===== config.mk =====
export PLATFORM = asap7
export DESIGN_NAME = nios_system_nios2_mul_seq
export DESIGN_NICKNAME = d
export VERILOG_FILES = /design/src/rtl/nios_system_nios2_mul_seq.sv
export SDC_FILE = /design/constraint.sdc
export NUM_CORES = 1
export LEC_CHECK = 0
export BUFFER_PORTS_ARGS = -buffer_cell BUFx2_ASAP7_75t_R
export CAP_MARGIN = 10
export CORE_MARGIN = 2
export CORE_UTILIZATION = 42
export CORNER = TC
export CTS_BUF_LIST = BUFx8_ASAP7_75t_R
export CTS_CLUSTER_DIAMETER = 40
export DETAILED_ROUTE_END_ITERATION = 10
export GPL_ROUTABILITY_DRIVEN = 0
export PLACE_DENSITY = 0.75
export SETUP_SLACK_MARGIN = 30.0
export SLEW_MARGIN = 10
export SYNTH_ARGS = -nofsm -noshare
export SYNTH_HDL_FRONTEND = slang
export SYNTH_SLANG_ARGS = --single-unit

===== constraint.sdc =====
# times in ps, capacitances in fF
create_clock -name clk -period 640 [get_ports clk]
set_input_delay 32 -clock clk [delete_from_list [all_inputs] [get_ports clk]]
set_output_delay 32 -clock clk [all_outputs]
set_load 10 [all_outputs]

===== src/rtl/nios_system_nios2_mul_seq.sv =====
// ---------------------------------------------------------------------------
// nios_system_nios2_mul_seq
//
// Multi-cycle multiply sequencer that sits in front of the Nios II 32x32
// multiplier cell. The cell returns only the low 32 bits of its product, so:
//   - MUL (low word) is one pass with the full operands.
//   - MULXUU/MULXSU/MULXSS are four zero-extended 16x16 passes. Their
//     products are accumulated into a 64-bit unsigned product. The upper
//     word is then sign-corrected in one extra cycle.
//
// Ports
//   clk, reset       clock, asynchronous active-high reset
//   flush            synchronous kill of the in-flight op
//   req_valid/ready  request handshake; req_op/req_a/req_b latched on accept
//   rsp_valid/ready  response handshake; rsp_result held until rsp_ready
//   mc_src1/2        operands to the multiplier cell (0 when not in a pass)
//   mc_result        low 32 bits of the cell product
//   busy             high whenever the sequencer is not idle
//
// MC_LATENCY: clock edges from an mc_src change to a valid mc_result (1..3).
//
// state   | meaning
// --------+---------------------------------------------------------------
// IDLE    | ready for a request, cell operands parked at 0
// PASS    | driving one pass's operands, waiting MC_LATENCY edges to capture
// CORR    | signed correction of the upper accumulator word
// RESP    | holding the result until rsp_ready
// ---------------------------------------------------------------------------
module nios_system_nios2_mul_seq #(
    parameter int MC_LATENCY = 1
) (
    input  logic        clk,
    input  logic        reset,
    input  logic        flush,
    input  logic        req_valid,
    output logic        req_ready,
    input  logic [1:0]  req_op,
    input  logic [31:0] req_a,
    input  logic [31:0] req_b,
    output logic        rsp_valid,
    input  logic        rsp_ready,
    output logic [31:0] rsp_result,
    output logic [31:0] mc_src1,
    output logic [31:0] mc_src2,
    input  logic [31:0] mc_result,
    output logic        busy
);

    typedef enum logic [1:0] {
        ST_IDLE = 2'd0,
        ST_PASS = 2'd1,
        ST_CORR = 2'd2,
        ST_RESP = 2'd3
    } state_t;

    localparam logic [1:0] OP_MUL = 2'd0;
    localparam logic [1:0] OP_XSU = 2'd2;
    localparam logic [1:0] OP_XSS = 2'd3;

    // Latency count at which mc_result is valid for the current pass.
    localparam logic [1:0] LAT_TC = 2'(MC_LATENCY);

    state_t      r_state;
    state_t      w_state_nxt;

    logic [1:0]  r_op;
    logic [31:0] r_a;
    logic [31:0] r_b;
    logic [63:0] r_acc;
    logic [1:0]  r_pass;
    logic [1:0]  r_lat;

    logic        w_accept;
    logic        w_capture;
    logic        w_last_pass;
    logic [63:0] w_addend;
    logic [31:0] w_sub_a;
    logic [31:0] w_sub_b;
    logic [31:0] w_hi_corr;

    assign w_accept    = (r_state == ST_IDLE) && req_valid && !flush;
    assign w_capture   = (r_state == ST_PASS) && (r_lat == LAT_TC);
    assign w_last_pass = (r_op == OP_MUL) || (r_pass == 2'd3);

    // Pass weights: p0 at <<0, p1/p2 (cross terms) at <<16, p3 at <<32.
    always_comb begin
        w_addend = {32'h0, mc_result};
        case (r_pass)
            2'd0:    w_addend = {32'h0, mc_result};
            2'd1,
            2'd2:    w_addend = {16'h0, mc_result, 16'h0};
            default: w_addend = {mc_result, 32'h0};
        endcase
    end

    // Unsigned product -> signed: a negative operand contributed an extra
    // 2^32 * (other operand), which is removed from the upper word.
    assign w_sub_b   = (((r_op == OP_XSS) || (r_op == OP_XSU)) && r_a[31]) ? r_b : 32'h0;
    assign w_sub_a   = ((r_op == OP_XSS) && r_b[31]) ? r_a : 32'h0;
    assign w_hi_corr = r_acc[63:32] - w_sub_b - w_sub_a;

    always_ff @(posedge clk or posedge reset) begin
        if (reset) begin
            r_state <= ST_IDLE;
        end else begin
            r_state <= w_state_nxt;
        end
    end

    always_comb begin
        w_state_nxt = r_state;
        req_ready   = 1'b0;
        rsp_valid   = 1'b0;
        rsp_result  = 32'h0;
        busy        = 1'b1;
        mc_src1     = 32'h0;
        mc_src2     = 32'h0;
        case (r_state)
            ST_IDLE: begin
                req_ready = 1'b1;
                busy      = 1'b0;
                if (w_accept) begin
                    w_state_nxt = ST_PASS;
                end
            end
            ST_PASS: begin
                if (r_op == OP_MUL) begin
                    mc_src1 = r_a;
                    mc_src2 = r_b;
                end else begin
                    // pass bit 0 selects the a half, bit 1 the b half
                    mc_src1 = {16'h0, r_pass[0] ? r_a[31:16] : r_a[15:0]};
                    mc_src2 = {16'h0, r_pass[1] ? r_b[31:16] : r_b[15:0]};
                end
                if (flush) begin
                    w_state_nxt = ST_IDLE;
                end else if (w_capture && w_last_pass) begin
                    w_state_nxt = (r_op == OP_MUL) ? ST_RESP : ST_CORR;
                end
            end
            ST_CORR: begin
                w_state_nxt = flush ? ST_IDLE : ST_RESP;
            end
            ST_RESP: begin
                rsp_valid  = 1'b1;
                rsp_result = (r_op == OP_MUL) ? r_acc[31:0] : r_acc[63:32];
                if (flush || rsp_ready) begin
                    w_state_nxt = ST_IDLE;
                end
            end
            default: begin
                w_state_nxt = ST_IDLE;
            end
        endcase
    end

    always_ff @(posedge clk or posedge reset) begin
        if (reset) begin
            r_op   <= 2'd0;
            r_a    <= 32'h0;
            r_b    <= 32'h0;
            r_acc  <= 64'h0;
            r_pass <= 2'd0;
            r_lat  <= 2'd0;
        end else if (w_accept) begin
            r_op   <= req_op;
            r_a    <= req_a;
            r_b    <= req_b;
            r_acc  <= 64'h0;
            r_pass <= 2'd0;
            r_lat  <= 2'd0;
        end else if ((r_state == ST_PASS) && !flush) begin
            if (w_capture) begin
                r_lat  <= 2'd0;
                r_pass <= r_pass + 2'd1;
                if (r_op == OP_MUL) begin
                    r_acc <= {32'h0, mc_result};
                end else begin
                    r_acc <= r_acc + w_addend;
                end
            end else begin
                r_lat <= r_lat + 2'd1;
            end
        end else if ((r_state == ST_CORR) && !flush) begin
            r_acc[63:32] <= w_hi_corr;
        end
    end

endmodule


; ---- After elaboration in Yosys (flattened, before gate mapping)
; Index checks and enable logic that the tools add are counted.
[classes]
n_addsub = 5
n_mux = 33
n_reduce_logical = 22
n_eq_ne = 13
[ops]
columns = cell, count
row1 = 2-to-1 mux 32 bit, 11
row2 = 2-to-1 mux 64 bit, 3
row3 = case mux 64 bit (2 select lines), 1
row4 = adder 64 bit, 1
row5 = subtractor 32 bit, 2
row6 = 2-to-1 mux 16 bit, 2
row7 = 2-to-1 mux 2 bit, 11
row8 = equality test 2 bit (second input constant), 6
row9 = logical AND 1 bit, 8
row10 = case mux 2 bit (4 select lines), 1
row11 = equality test 2 x 1 -> 1 bit (second input constant), 3
row12 = zero test 2 bit, 3
row13 = != test 3 bit (second input constant), 2
row14 = adder 2 x 1 -> 2 bit (second input constant), 2
row15 = 2-to-1 mux 1 bit, 4
row16 = != test 2 bit (second input constant), 2
row17 = AND reduction 2 bit, 2
row18 = nonzero test 2 bit, 2
row19 = logical OR 1 bit, 3
row20 = AND reduction 3 bit, 1
row21 = nonzero test 3 bit, 1
row22 = OR reduction 2 bit, 1
row23 = zero test 1 bit, 1
[word_totals]
in_bits = 103
out_inout_bits = 99
register_bits = 136

; ---- Depth between registers and ports, before layout
; Gate-level depths: netlist of run 1.
[depth]
depth_word = 9
depth_mapped = 18
ltp_nobuf = 15

; ---- Least setup slack after synthesis of run 1
; Ideal clock, no wire load.
[synth_timing]
path_type = register -> register
start = reg r_op[1]
end = reg r_acc[62]
path_stages_with_launch = 18
n_path_buf = 3
period_less_slack_ps = 677.5
setup_slack_ps = -37.5
setup_time_ps = 21.9
t_arrival_ps = 655.6
path_cell_list = DFFASRHQNx1 > BUFx2 > BUFx2 > OR3x1 > BUFx2 > OR2x2 > FAx1 > XNOR2x2 > OR4x1 > OA33x2 > AO31x2 > AO21x1 > OA21x2 > OA211x2 > OA211x2 > OA21x2 > XNOR2x2 > AO221x1
[synth_via]
elab_chain_len = 9
elab_cells_between_ends = 15
cone_classes = add/sub (2) / eq/ne (2) / mux (7) / reduce/logical (4)
[synth_lines]
columns = item, line
row1 = "start, declared", 66  ; logic [1:0] r_op;
row2 = "start signal, assigned", 166  ; r_op <= req_op;
row3 = "equality test 2 bit, on equally long branches", "98, 99"
row4 = logical OR 1 bit, 98  ; assign w_sub_b = (((r_op == OP_XSS) || (r_op == OP_XSU)) && r_a[31]) ? r_b : 32'h0;
row5 = logical AND 1 bit, 98
row6 = 2-to-1 mux 32 bit, 98
row7 = subtractor 32 bit (2 in a row), 100  ; assign w_hi_corr = r_acc[63:32] - w_sub_b - w_sub_a;
row8 = 2-to-1 mux 32 bit, 184  ; end else if ((r_state == ST_CORR) && !flush) begin
row9 = 2-to-1 mux 32 bit (*), 172  ; end else if ((r_state == ST_PASS) && !flush) begin
row10 = 2-to-1 mux 64 bit (*), 165  ; end else if (w_accept) begin
row11 = "end signal, assigned", 177  ; r_acc <= {32'h0, mc_result};
row12 = "end signal, assigned", 179  ; r_acc <= r_acc + w_addend;
row13 = "end signal, assigned", 185  ; r_acc[63:32] <= w_hi_corr;
row14 = "end, declared", 69  ; logic [63:0] r_acc;
; Mark *: on every way between the ends. The rest lies on a longest branch, timed or not. The select of a mux whose other input is x is not followed.
; A chain may end at the register's enable or synchronous reset.

; ---- Worst setup path after layout of run 1
[layout_timing]
start = reg r_op[1]
end = reg r_acc[63]
; Same word-level chain as after synthesis.

==> reports/metrics.yaml, run 1 <==
antennaDiodeCount: 0
m2_usage_pct: 26.9
rr_worst_depth: 15
fillers: 2996
hold_depth: 4
power_w: 0.00249
yosysTopAreaCell: "DFFASRHQNx1"
synth_top_area_share_pct: 19.1
status: "completed"
cts_max_level: 4
drv_cap: 0
clkLatencyLatePin_ps: 76
wl_per_cell_um: 3.01
seq_area_frac_synth_pct: 19.1
ys.flop_type: "DFFASRHQNx1"
utilization_pct: 48.8
endpoint_kind: "flop"
maxSlewHeadroom_pct: 25.0
use_m4_pct: 4.67
drt_iter0_markers: 715
nNetsFinal: 2768
rsz0062_at_grt: "yes"
vias: 24763
cp.arrival_ps: 672
skew_ps: 9.49
grt_use_total_pct: 11.5
initial_core_util_pct: 42.5
ir_drop_mv: 3.46
fin_crit_ps: 606
finalSetupViolations: 0
dpl.hpwl_um: 6710
crit_required_ps: 706
grt-busiest-layer: "M2"
cts_buffers: 17
finalMaxSlewViolations: 0
final_area_um2: 310
grt_first_pass_wirelength_um: 12400
netlist_area_um2: 270
drc: 0
gr-usage-m3_pct: 21.8
crit_fanout: 7
dp_slack_ps: 10.1
cts_tree: "done"
syn_area_per_cell_um2: 0.122
hold_viol: 0
ant_nets: 0
io_buffers: 201
core-area_um2: 635
worst_slack_ps: 33.9
viasPerCell: 8.60
fin_crit_sh_pct: 94.7
routed_wirelength_um: 8680
power.density_nw_per_um2: 8040
path_class: "flop to flop"
crit_path_start_kind: "flop"
die-area_um2: 861
ys_ff_latch: 136
ios: 202
rows: 93
place_area_um2: 290
cts.sinks: 136
grt_max_degree: 92
dr.pass1.iters: 4
synthCells: 2215
grt.overflow.total: 0
hold_slack_ps: 5.61
die_x_um: 29.3
clockBufferDepth: 2
synthTopCellsByArea: "DFFASRHQNx1 19%, NAND2x1 7.5%, XNOR2x2 7.4%"
min-delay-path-class: "input pin to flop"
area_growth_pct: 14.8
ys_async_sr_fraction_pct: 100
grt_pass1_vias: 21021
cts-root-buf: "BUFx8"
layout_common_cells: "339 x BUFx2, 230 x NAND2x1, 190 x OA21x2, 147 x INVx1"
path_clk_slew_ps: 19
leakagePower_nw: 263
ys_warn_count: 1
yosysUniqueCellTypes: 47
tightest_slew_ps: 240
drive_gt1_share_pct: 50.5
fmax_mhz: 1650
final_common_cell: "BUFx2"
die_h_um: 29.3
==> state kept, by name (all words and copies together) (netlist names) <==
signal   flops
r_lat        2
r_pass       2
r_a         32
r_acc       64
r_b         32
r_state      2
r_op         2
==> Yosys cell counts (4+ instances only) <==
cell type / instances
AND2x2: 125
AND3x1: 79
AND4x1: 20
AND5x1: 4
AO211x2: 5
AO21x1: 134
AO221x1: 22
AO222x2: 13
AO22x1: 30
AO31x2: 7
AO32x1: 47
AOI211x1: 6
AOI21x1: 26
AOI22x1: 18
BUFx2: 136
BUFx3: 6
BUFx6f: 4
DFFASRHQNx1: 136
FAx1: 32
INVx1: 148
MAJx2: 71
NAND2x1: 230
NAND3x1: 5
NOR2x1: 52
NOR3x1: 9
OA211x2: 133
OA21x2: 190
OA22x2: 5
OA31x2: 24
OA33x2: 8
OAI21x1: 37
OAI22x1: 10
OR2x2: 127
OR3x1: 88
OR4x1: 29
XNOR2x1: 9
XNOR2x2: 124
XOR2x2: 53
==> per-layer routing <==
layer / up-vias / wire length, um
M7: - / 11
M6: 2 / 5
M5: 6 / 286
M4: 224 / 1520
M3: 2458 / 3990
M2: 13548 / 2860
M1: 8525 / -
==> final cells by class <==
cell class              instances  area [um2]  share of cell area, %
multi-input cells            1781         200                   64.6
tie cells                     136        5.95                   1.92
clock inverters                15        3.86                   1.25
flip-flops and latches        136        51.6                   16.6
repair buffers                412        31.8                   10.3
inverters                     149        6.58                   2.12
clock buffers                  17        2.97                  0.960
well taps                     233        6.79                   2.19
==> per-stage QoR <==
step / setup TNS [ps] / std cells
6_report: 0 / 2879
5_1_grt: 0 / 2879
4_1_cts: 0 / 2852
3_5_place_dp: 0 / 2675
3_3_place_gp: 0 / 2675
2_1_floorplan: -23.3 / 2350
==> timing repair <==
item | 4_1_cts | 5_1_grt
setup buffers | 10 | 23
pin swaps | 5 | 18
setup endpoints to repair | 3 | 5
hold buffers | 135 | 2
resized for setup | 0 | 2
gates cloned | 0 | 2
endpoints found under the hold margin | 134 | 3
==> worst paths after layout <==
kind	from	to	slack [ps]
worst min-delay path	rsp_ready	r_state[1]$_DFFE_PP0P_	6
min in group asynchronous	reset	r_b[5]$_DFFE_PP0P_	10
worst min register to register	r_acc[14]$_DFFE_PP0P_	r_acc[14]$_DFFE_PP0P_	72
worst max register to register	r_op[1]$_DFFE_PP0P_	r_acc[63]$_DFFE_PP0P_	34
worst max-delay path	r_op[1]$_DFFE_PP0P_	r_acc[63]$_DFFE_PP0P_	34
max in group asynchronous	reset	r_acc[28]$_DFFE_PP0P_	492
==> worst max-delay path, cell delays in order (launching register included) <==
cell and delay [ps]:
DFFASRHQNx1 66, OR3x1 46, BUFx6f 28, BUFx6f 18, OR2x2 24, FAx1 109, XOR2x2 63, AND2x2 27
AND3x1 29, AND3x1 28, AND2x2 21, AO21x1 26, AO21x1 25, XNOR2x2 35, AO32x1 31, AO21x1 22
==> cells by family (layout without fill, tap and decap cells) <==
logic type,Yosys count,after routing,synth area share [%]
simple gates,772,772,25.8
compound gates,720,720,31.5
buf+inv,297,593,6.65
xor+xnor,186,186,11.1
flops,136,136,19.1
fa+ha+maj,103,103,5.88
other cells,1,136,0.0162
==> power by group <==
group          leakage [nW]  switching, W  internal [W]
clock network          7.14      0.000146      0.000113
logic                   233      0.000887      0.000985
registers              22.9     0.0000848      0.000273
total                   263       0.00112       0.00137
Note: power is estimated with default switching activity, not from simulation.
==> inputs of run 2 (changes only) <==
--- a/config.mk
+++ b/config.mk
@@ -7,7 +7,7 @@
 export LEC_CHECK = 0
 export BUFFER_PORTS_ARGS = -buffer_cell BUFx2_ASAP7_75t_R
 export CAP_MARGIN = 10
-export CORE_MARGIN = 2
+export CORE_MARGIN = 1.5
 export CORE_UTILIZATION = 42
 export CORNER = TC
 export CTS_BUF_LIST = BUFx8_ASAP7_75t_R
@@ -16,7 +16,6 @@
 export GPL_ROUTABILITY_DRIVEN = 0
 export PLACE_DENSITY = 0.75
 export SETUP_SLACK_MARGIN = 30.0
-export SLEW_MARGIN = 10
 export SYNTH_ARGS = -nofsm -noshare
 export SYNTH_HDL_FRONTEND = slang
 export SYNTH_SLANG_ARGS = --single-unit
==> reports/metrics.yaml, run 2 (synthesis gave the netlist of run 1 again) <==
ir_drop_mv: 3.78  # +9.4%
combinationalPowerShare_pct: 75.2  # about the same
die-area_um2: 803  # -6.7%
cp_top_family: "compound AO/OA/AOI/OAI gates"
drc: 0  # unchanged
slowest_delay_ps: 70  # -39 ps
drive_gt1_share_pct: 50.4  # -0.094 points
cts-root-buf: "BUFx8"
path_clk_slew_ps: 19  # about the same
vias: 24423  # -1.4%
power.density_nw_per_um2: 7970  # -0.88%
endpoint_kind: "flop"
layout_common_cells: "339 x BUFx2, 230 x NAND2x1, 190 x OA21x2, 147 x INVx1"
fmax_mhz: 1670  # +1.1%
cts_buffers: 17  # unchanged
hold_viol: 0  # unchanged
wl_per_cell_um: 2.93  # -2.9%
finalSetupViolations: 0  # unchanged
swShare_pct: 44.9  # -0.060 points
grt_first_pass_wirelength_um: 12200  # -1.7%
crit_path_start_kind: "flop"
sequentialPowerShare_pct: 14.7  # +0.3 points
io_buffers: 201  # unchanged
die_h_um: 28.3  # -3.4%
skew_ps: 9.08  # -0.415 ps
cts.sinks: 136  # unchanged
initial_core_util_pct: 42.4  # -0.091 points
power_w: 0.00246  # -1.0%
clockBufferDepth: 2  # unchanged
ant_nets: 0  # unchanged
fin_crit_ps: 600  # -6.31 ps
power_frac_clock_pct: 10.1  # -0.3 points
drv_cap: 0  # unchanged
area_growth_pct: 14.6
final_common_cell: "BUFx2"
die_x_um: 28.3  # -3.4%
wl_m2_um: 2760  # -3.4%
fin_crit_sh_pct: 93.7  # -0.99 points
path_buf_inv: 1  # -1
tightest_slew_ps: 317  # +77.0 ps
reg_top3: "r_acc (64), r_a (32), r_b (32)"
nNetsFinal: 2763  # -0.18%
grt_max_degree: 133  # +45%
cp.arrival_ps: 653  # -19 ps
crit_required_ps: 693  # -13 ps
dr_wl_m4_um: 1430  # -6.4%
rsz0062_at_grt: "yes"
ios: 202  # unchanged
min-delay-path-class: "input pin to async pin"
drt_iter0_markers: 617  # -14%
leakagePower_nw: 263  # -0.25%
crit_chain: "BUFx3 -> OR3x1 -> OR2x2 -> FAx1 -> XNOR2x2 -> OR4x1 -> OA33x2 -> AO31x2 -> AO21x2 -> OA21x2 -> OA211x2 -> OA211x2 -> OA21x2 -> XNOR2x2 -> AO221x1"
maxSlewHeadroom_pct: 0.941  # -24 points
utilization_pct: 48.6  # -0.18 points
cts_tree: "done"
rows: 93  # unchanged
dpl.hpwl_um: 6570  # -2.1%
top_register: "r_acc"
viasPerCell: 8.50  # -1.2%
grt.overflow.total: 0  # unchanged
m3WireLength_um: 3850  # -3.4%
internal-power_w: 0.00136  # -0.93%
grt_pass1_vias: 20988  # -0.16%
largest_reg_flops: 64  # unchanged
status: "completed"
dr.pass1.iters: 5  # +1
clkLatencyLatePin_ps: 75  # about the same
cts_max_level: 4  # unchanged
slowest_stage: "DFFASRHQNx1"
crit_fanout: 5  # -2
path_class: "flop to flop"
finalMaxSlewViolations: 0  # unchanged
grt_use_total_pct: 12.2  # +0.67 points
antennaDiodeCount: 0  # unchanged
routed_wirelength_um: 8410  # -3.0%
p_sw_w: 0.00111  # -1.2%
core-area_um2: 636  # +0.21%
-- run 2: cell count changes in the layout (fill, tap and decap cells not counted), sizes merged --
cell and change:
BUF -6, OR3 +1
-- run 2: area by class of cell --
cell class / count / area, um2
Multi-Input combinational cell: 1782 / 200
Tap cell: 233 / 6.79
Fill cell: 3130 / 327
Timing Repair Buffer: 406 / 31.3
Sequential cell: 136 / 51.6
Inverter: 149 / 6.58
Tie cell: 136 / 5.95
Clock buffer: 17 / 2.97
Clock inverter: 15 / 3.78
-- run 2: repair_timing --
action / in CTS / in global routing
endpoints found under the setup margin: 6 / 7
hold endpoints to repair: 134 / 0
setup buffers: 8 / 19
hold buffers: 138 / 0
cloned: 0 / 2
gates resized for setup: 1 / 3
pin swaps: 4 / 16
-- run 2: power groups by stage --
| stage | logic, W | registers (W) | clock network, W |
|---|---|---|---|
| floorplan | 0.00158 | 0.000337 | 0 |
| global placement | 0.00174 | 0.000363 | 0 |
| detailed placement | 0.00176 | 0.000365 | 0 |
| CTS | 0.00180 | 0.000359 | 0.000249 |
| global route | 0.00192 | 0.000364 | 0.000259 |
| finish | 0.00185 | 0.000361 | 0.000249 |
-- run 2: through the flow --
step / instance area [um2] / TNS [ps] / worst slack, ps / std cells / hold slack (ps)
floorplan: 276 / -23.3 / -17.1 / 2350 / 26.6
global placement: 290 / 0 / 20.2 / 2675 / 54.2
detailed placement: 290 / 0 / 13.0 / 2675 / 55.4
CTS: 307 / 0 / 29.1 / 2853 / 6.80
global route: 309 / 0 / 24.6 / 2874 / 7.69
finish: 309 / 0 / 40.2 / 2874 / 8.01
-- run 2: final timing paths --
| kind | startpoint | end | slack (ps) | depth (start not counted) |
|---|---|---|---|---|
| min in group clk | req_a[22] | r_a[22]$_DFFE_PP0P_ | 11 | 4 |
| worst min register to register | r_acc[14]$_DFFE_PP0P_ | r_acc[14]$_DFFE_PP0P_ | 73 | 1 |
| worst min-delay path | reset | r_b[1]$_DFFE_PP0P_ | 8 | 4 |
| worst max register to register | r_op[1]$_DFFE_PP0P_ | r_acc[62]$_DFFE_PP0P_ | 40 | 15 |
| max in group asynchronous | reset | r_acc[26]$_DFFE_PP0P_ | 485 | 5 |
| worst max-delay path | r_op[1]$_DFFE_PP0P_ | r_acc[62]$_DFFE_PP0P_ | 40 | 15 |
-- run 2: worst min-delay path, cell delays in order --
cell,delay [ps]
BUFx2,15
BUFx2,17
BUFx2,20
INVx4,37
-- run 2: layer usage --
layer | share of wire (%) | global-route usage [%]
M2 | 33 | 28.3
M5 | 4.3 | 3.81
M7 | 0 | 0
M3 | 46 | 23.2
M6 | 0.048 | 0
M4 | 17 | 4.56
==> inputs of run 3 (changes only) <==
--- a/config.mk
+++ b/config.mk
@@ -5,6 +5,7 @@
 export SDC_FILE = /design/constraint.sdc
 export NUM_CORES = 1
 export LEC_CHECK = 0
+export ABC_AREA = 1
 export BUFFER_PORTS_ARGS = -buffer_cell BUFx2_ASAP7_75t_R
 export CAP_MARGIN = 10
 export CORE_MARGIN = 1.5
==> reports/metrics.yaml, run 3 <==
die_x_um: 29.6  # +4.6%
cts_buffers: 17  # unchanged
synth-xor-area-share_pct: 6.04  # -5.1 points
fmax_mhz: 1690  # +1.5%
largest_reg_flops: 64  # unchanged
slowest_stage: "NAND2x1"
synthTopCellsByArea: "DFFASRHQNx1 17%, AOI21x1 11%, OAI21x1 9.9%"
cts_tree: "done"
fin_crit_sh_pct: 92.3  # -1.4 points
io_buffers: 201  # unchanged
ys.flop_type: "DFFASRHQNx1"
finalMaxSlewViolations: 0  # unchanged
leakagePower_nw: 263  # about the same
dr.pass1.iters: 5  # unchanged
viasPerCell: 7.76  # -8.7%
rows: 98  # +5.4%
initial_core_util_pct: 42.4  # about the same
ys_async_sr_fraction_pct: 100  # unchanged
routed_wirelength_um: 9410  # +12%
crit_top_cell: "NAND2x1"
core-area_um2: 703  # +11%
ir_drop_mv: 4.66  # +23%
finalSetupViolations: 0  # unchanged
ant_nets: 0  # unchanged
skew_ps: 14.8  # +5.73 ps
p_sw_w: 0.00261  # +140%
path_buf_inv: 3  # +2
cp.arrival_ps: 637  # -16 ps
maxSlewHeadroom_pct: 31.3  # +30 points
tns_ps: 0  # unchanged
sequentialPowerShare_pct: 11.1  # -3.6 points
yosysTopAreaCell: "DFFASRHQNx1"
dpl.hpwl_um: 7860  # +20%
drt_iter0_markers: 522  # -15%
dr_wl_m4_um: 1570  # +10%
min-delay-path-class: "input pin to flop"
status: "completed"
yosysUniqueCellTypes: 41  # -13%
fin_crit_ps: 591  # -8.82 ps
syn_area_per_cell_um2: 0.111  # -8.9%
crit_path_start_kind: "flop"
nNetsFinal: 3249  # +18%
grt_pass1_vias: 22709  # +8.2%
synth-compound-area-share_pct: 35.1  # +3.6 points
power.density_nw_per_um2: 13300  # +67%
cts-root-buf: "BUFx8"
synth_comb_area_leader: "compound AO/OA/AOI/OAI gates"
endpoint_kind: "flop"
yosysMostFrequentCell: "INVx1"
drv_cap: 0  # unchanged
rsz0062_at_grt: "no"
netlist_area_um2: 298  # +10%
drive_gt1_share_pct: 27.7  # -23 points
antennaDiodeCount: 0  # unchanged
ys_ff_latch: 136  # unchanged
vias: 26176  # +7.2%
ios: 202  # unchanged
seqCellArea_um2: 51.6  # unchanged
path_clk_slew_ps: 23  # +5 ps
hold_viol: 0  # unchanged
combinationalPowerShare_pct: 83.5  # +8.3 points
multi_input_area_um2: 220  # +9.9%
synth-simple-area-share_pct: 30.4  # +4.6 points
swShare_pct: 58.4  # +14 points
grt.overflow.total: 0  # unchanged
wl_m2_um: 2990  # +8.4%
drc: 0  # unchanged
reg_top3: "r_acc (64), r_a (32), r_b (32)"
cts_max_level: 4  # unchanged
final_area_um2: 336  # +8.8%
crit_required_ps: 686  # -7 ps
clockBufferDepth: 2  # unchanged
crit_fanout: 17  # +12
tightest_slew_ps: 220  # -97.2 ps
synth-adder-area-share_pct: 2.41  # -3.5 points
die_h_um: 29.6  # +4.6%
wl_per_cell_um: 2.79  # -4.7%
seq_area_frac_synth_pct: 17.3  # -1.8 points
internal-power_w: 0.00186  # +37%
power_frac_clock_pct: 5.4  # -4.7 points
cp_top_family: "simple AND/OR/NAND/NOR gates"
top_register: "r_acc"
grt_use_total_pct: 12.8  # +0.61 points
final_common_cell: "INVx1"
fillers: 3656  # +17%
layout_common_cells: "389 x INVx1, 339 x BUFx2, 306 x NOR2x1, 294 x NAND2x1, 286 x AOI21x1"
die-area_um2: 878  # +9.3%
m3WireLength_um: 4500  # +17%
ys_warn_count: 1  # unchanged
area_growth_pct: 12.9
crit_chain: "BUFx3 -> INVx1 -> NAND2x1 -> BUFx3 -> OAI22x1 -> NAND2x1 -> NAND2x2 -> NOR2x1 -> NAND2x2 -> NOR2x2 -> NAND2x1 -> OR2x2 -> NOR2x2 -> NOR2x1 -> AOI21x1 -> AOI21x1 -> OAI21x1"
clkLatencyLatePin_ps: 81  # +5 ps
place_area_um2: 320  # +10%
grt_first_pass_wirelength_um: 13600  # +11%
synthCells: 2685  # +21%
synth_commonest_cells: "392 x INVx1, 306 x NOR2x1, 294 x NAND2x1"
cts.sinks: 136  # unchanged
synth_top_area_share_pct: 17.3  # -1.8 points
grt_max_degree: 134  # +0.75%
path_class: "flop to flop"
slowest_delay_ps: 77  # +6 ps
run 3: worst register-to-register path, stage delays in order, from the launching register on:
cell         delay, ps
DFFASRHQNx1         66
BUFx3               55
INVx1               29
NAND2x1             77
BUFx3               56
OAI22x1             22
NAND2x1             44
NAND2x2             24
NOR2x1              26
NAND2x2             24
NOR2x2              21
NAND2x1             17
OR2x2               29
NOR2x2              14
NOR2x1              16
AOI21x1             15
AOI21x1             16
OAI21x1             14
run 3: logic make-up (layout without fill, tap and decap cells):
logic type	Yosys count	count (layout)
AOI/OAI and AO/OA	953	953
and+or+nand+nor	947	947
buffers and inverters	499	806
DFF	136	136
xor gates and xnor gates	112	112
adders and majority gates	37	37
other	1	136
run 3: routing by layer:
metal / global-route usage (%) / vias to the layer above / part of all wire [%]
M3: 25.7 / 2251 / 48
M2: 28.5 / 14223 / 32
M7: 0 / - / 0
M5: 3.19 / 8 / 3.6
M6: 0 / 0 / 0.085
M4: 5.11 / 262 / 17
M1: - / 9432 / -
run 3: layout make-up:
| cell class | instances | share of cell area (%) |
|---|---|---|
| clock buffers | 18 | 0.936 |
| tie cells | 136 | 1.77 |
| well taps | 246 | 2.13 |
| clock inverters | 14 | 0.702 |
| repair buffers | 367 | 8.30 |
| flip-flops and latches | 136 | 15.3 |
| multi-input cells | 2049 | 65.5 |
| inverters | 407 | 5.38 |
run 3: what timing repair did:
action | 4_1_cts | 5_1_grt
hold endpoints to repair | 130 | 1
setup buffers | 0 | 3
resized for setup | 0 | 0
hold buffers | 137 | 1
setup endpoints to repair | 0 | 1
run 3: worst paths after layout:
| kind | start | to | slack (ps) | cells after the start |
|---|---|---|---|---|
| max in group asynchronous | reset | r_acc[54]$_DFFE_PP0P_ | 495 | 5 |
| setup / recovery | r_pass[1]$_DFFE_PP0P_ | r_acc[54]$_DFFE_PP0P_ | 49 | 17 |
| min in group asynchronous | reset | r_a[29]$_DFFE_PP0P_ | 6 | 4 |
| hold reg to reg | r_acc[21]$_DFFE_PP0P_ | r_acc[21]$_DFFE_PP0P_ | 64 | 1 |
| hold / removal | req_b[28] | r_b[28]$_DFFE_PP0P_ | 3 | 4 |
| setup reg to reg | r_pass[1]$_DFFE_PP0P_ | r_acc[54]$_DFFE_PP0P_ | 49 | 17 |
run 3: through the flow:
stage / util [%] / cells / total power [W] / hold WS, ps / setup WS [ps]
4_1_cts: 47.7 / 3368 / 0.00443 / 4.22 / 44.9
2_1_floorplan: - / 2820 / 0.00373 / 39.9 / 125
3_3_place_gp: 45.5 / 3199 / 0.00416 / 56.6 / 59.8
6_report: 47.8 / 3373 / 0.00448 / 3.46 / 49.1
5_1_grt: 47.8 / 3373 / 0.00462 / 0.793 / 42.7
3_5_place_dp: 45.5 / 3199 / 0.00417 / 56.8 / 48.8
run 3: power by group through the flow:
stage	Clock (W)	Combinational, W	Sequential [W]
floorplan	0	0.00326	0.000476
global placement	0	0.00365	0.000501
detailed placement	0	0.00367	0.000503
CTS	0.000240	0.00369	0.000497
global route	0.000248	0.00387	0.000503
finish	0.000240	0.00374	0.000497
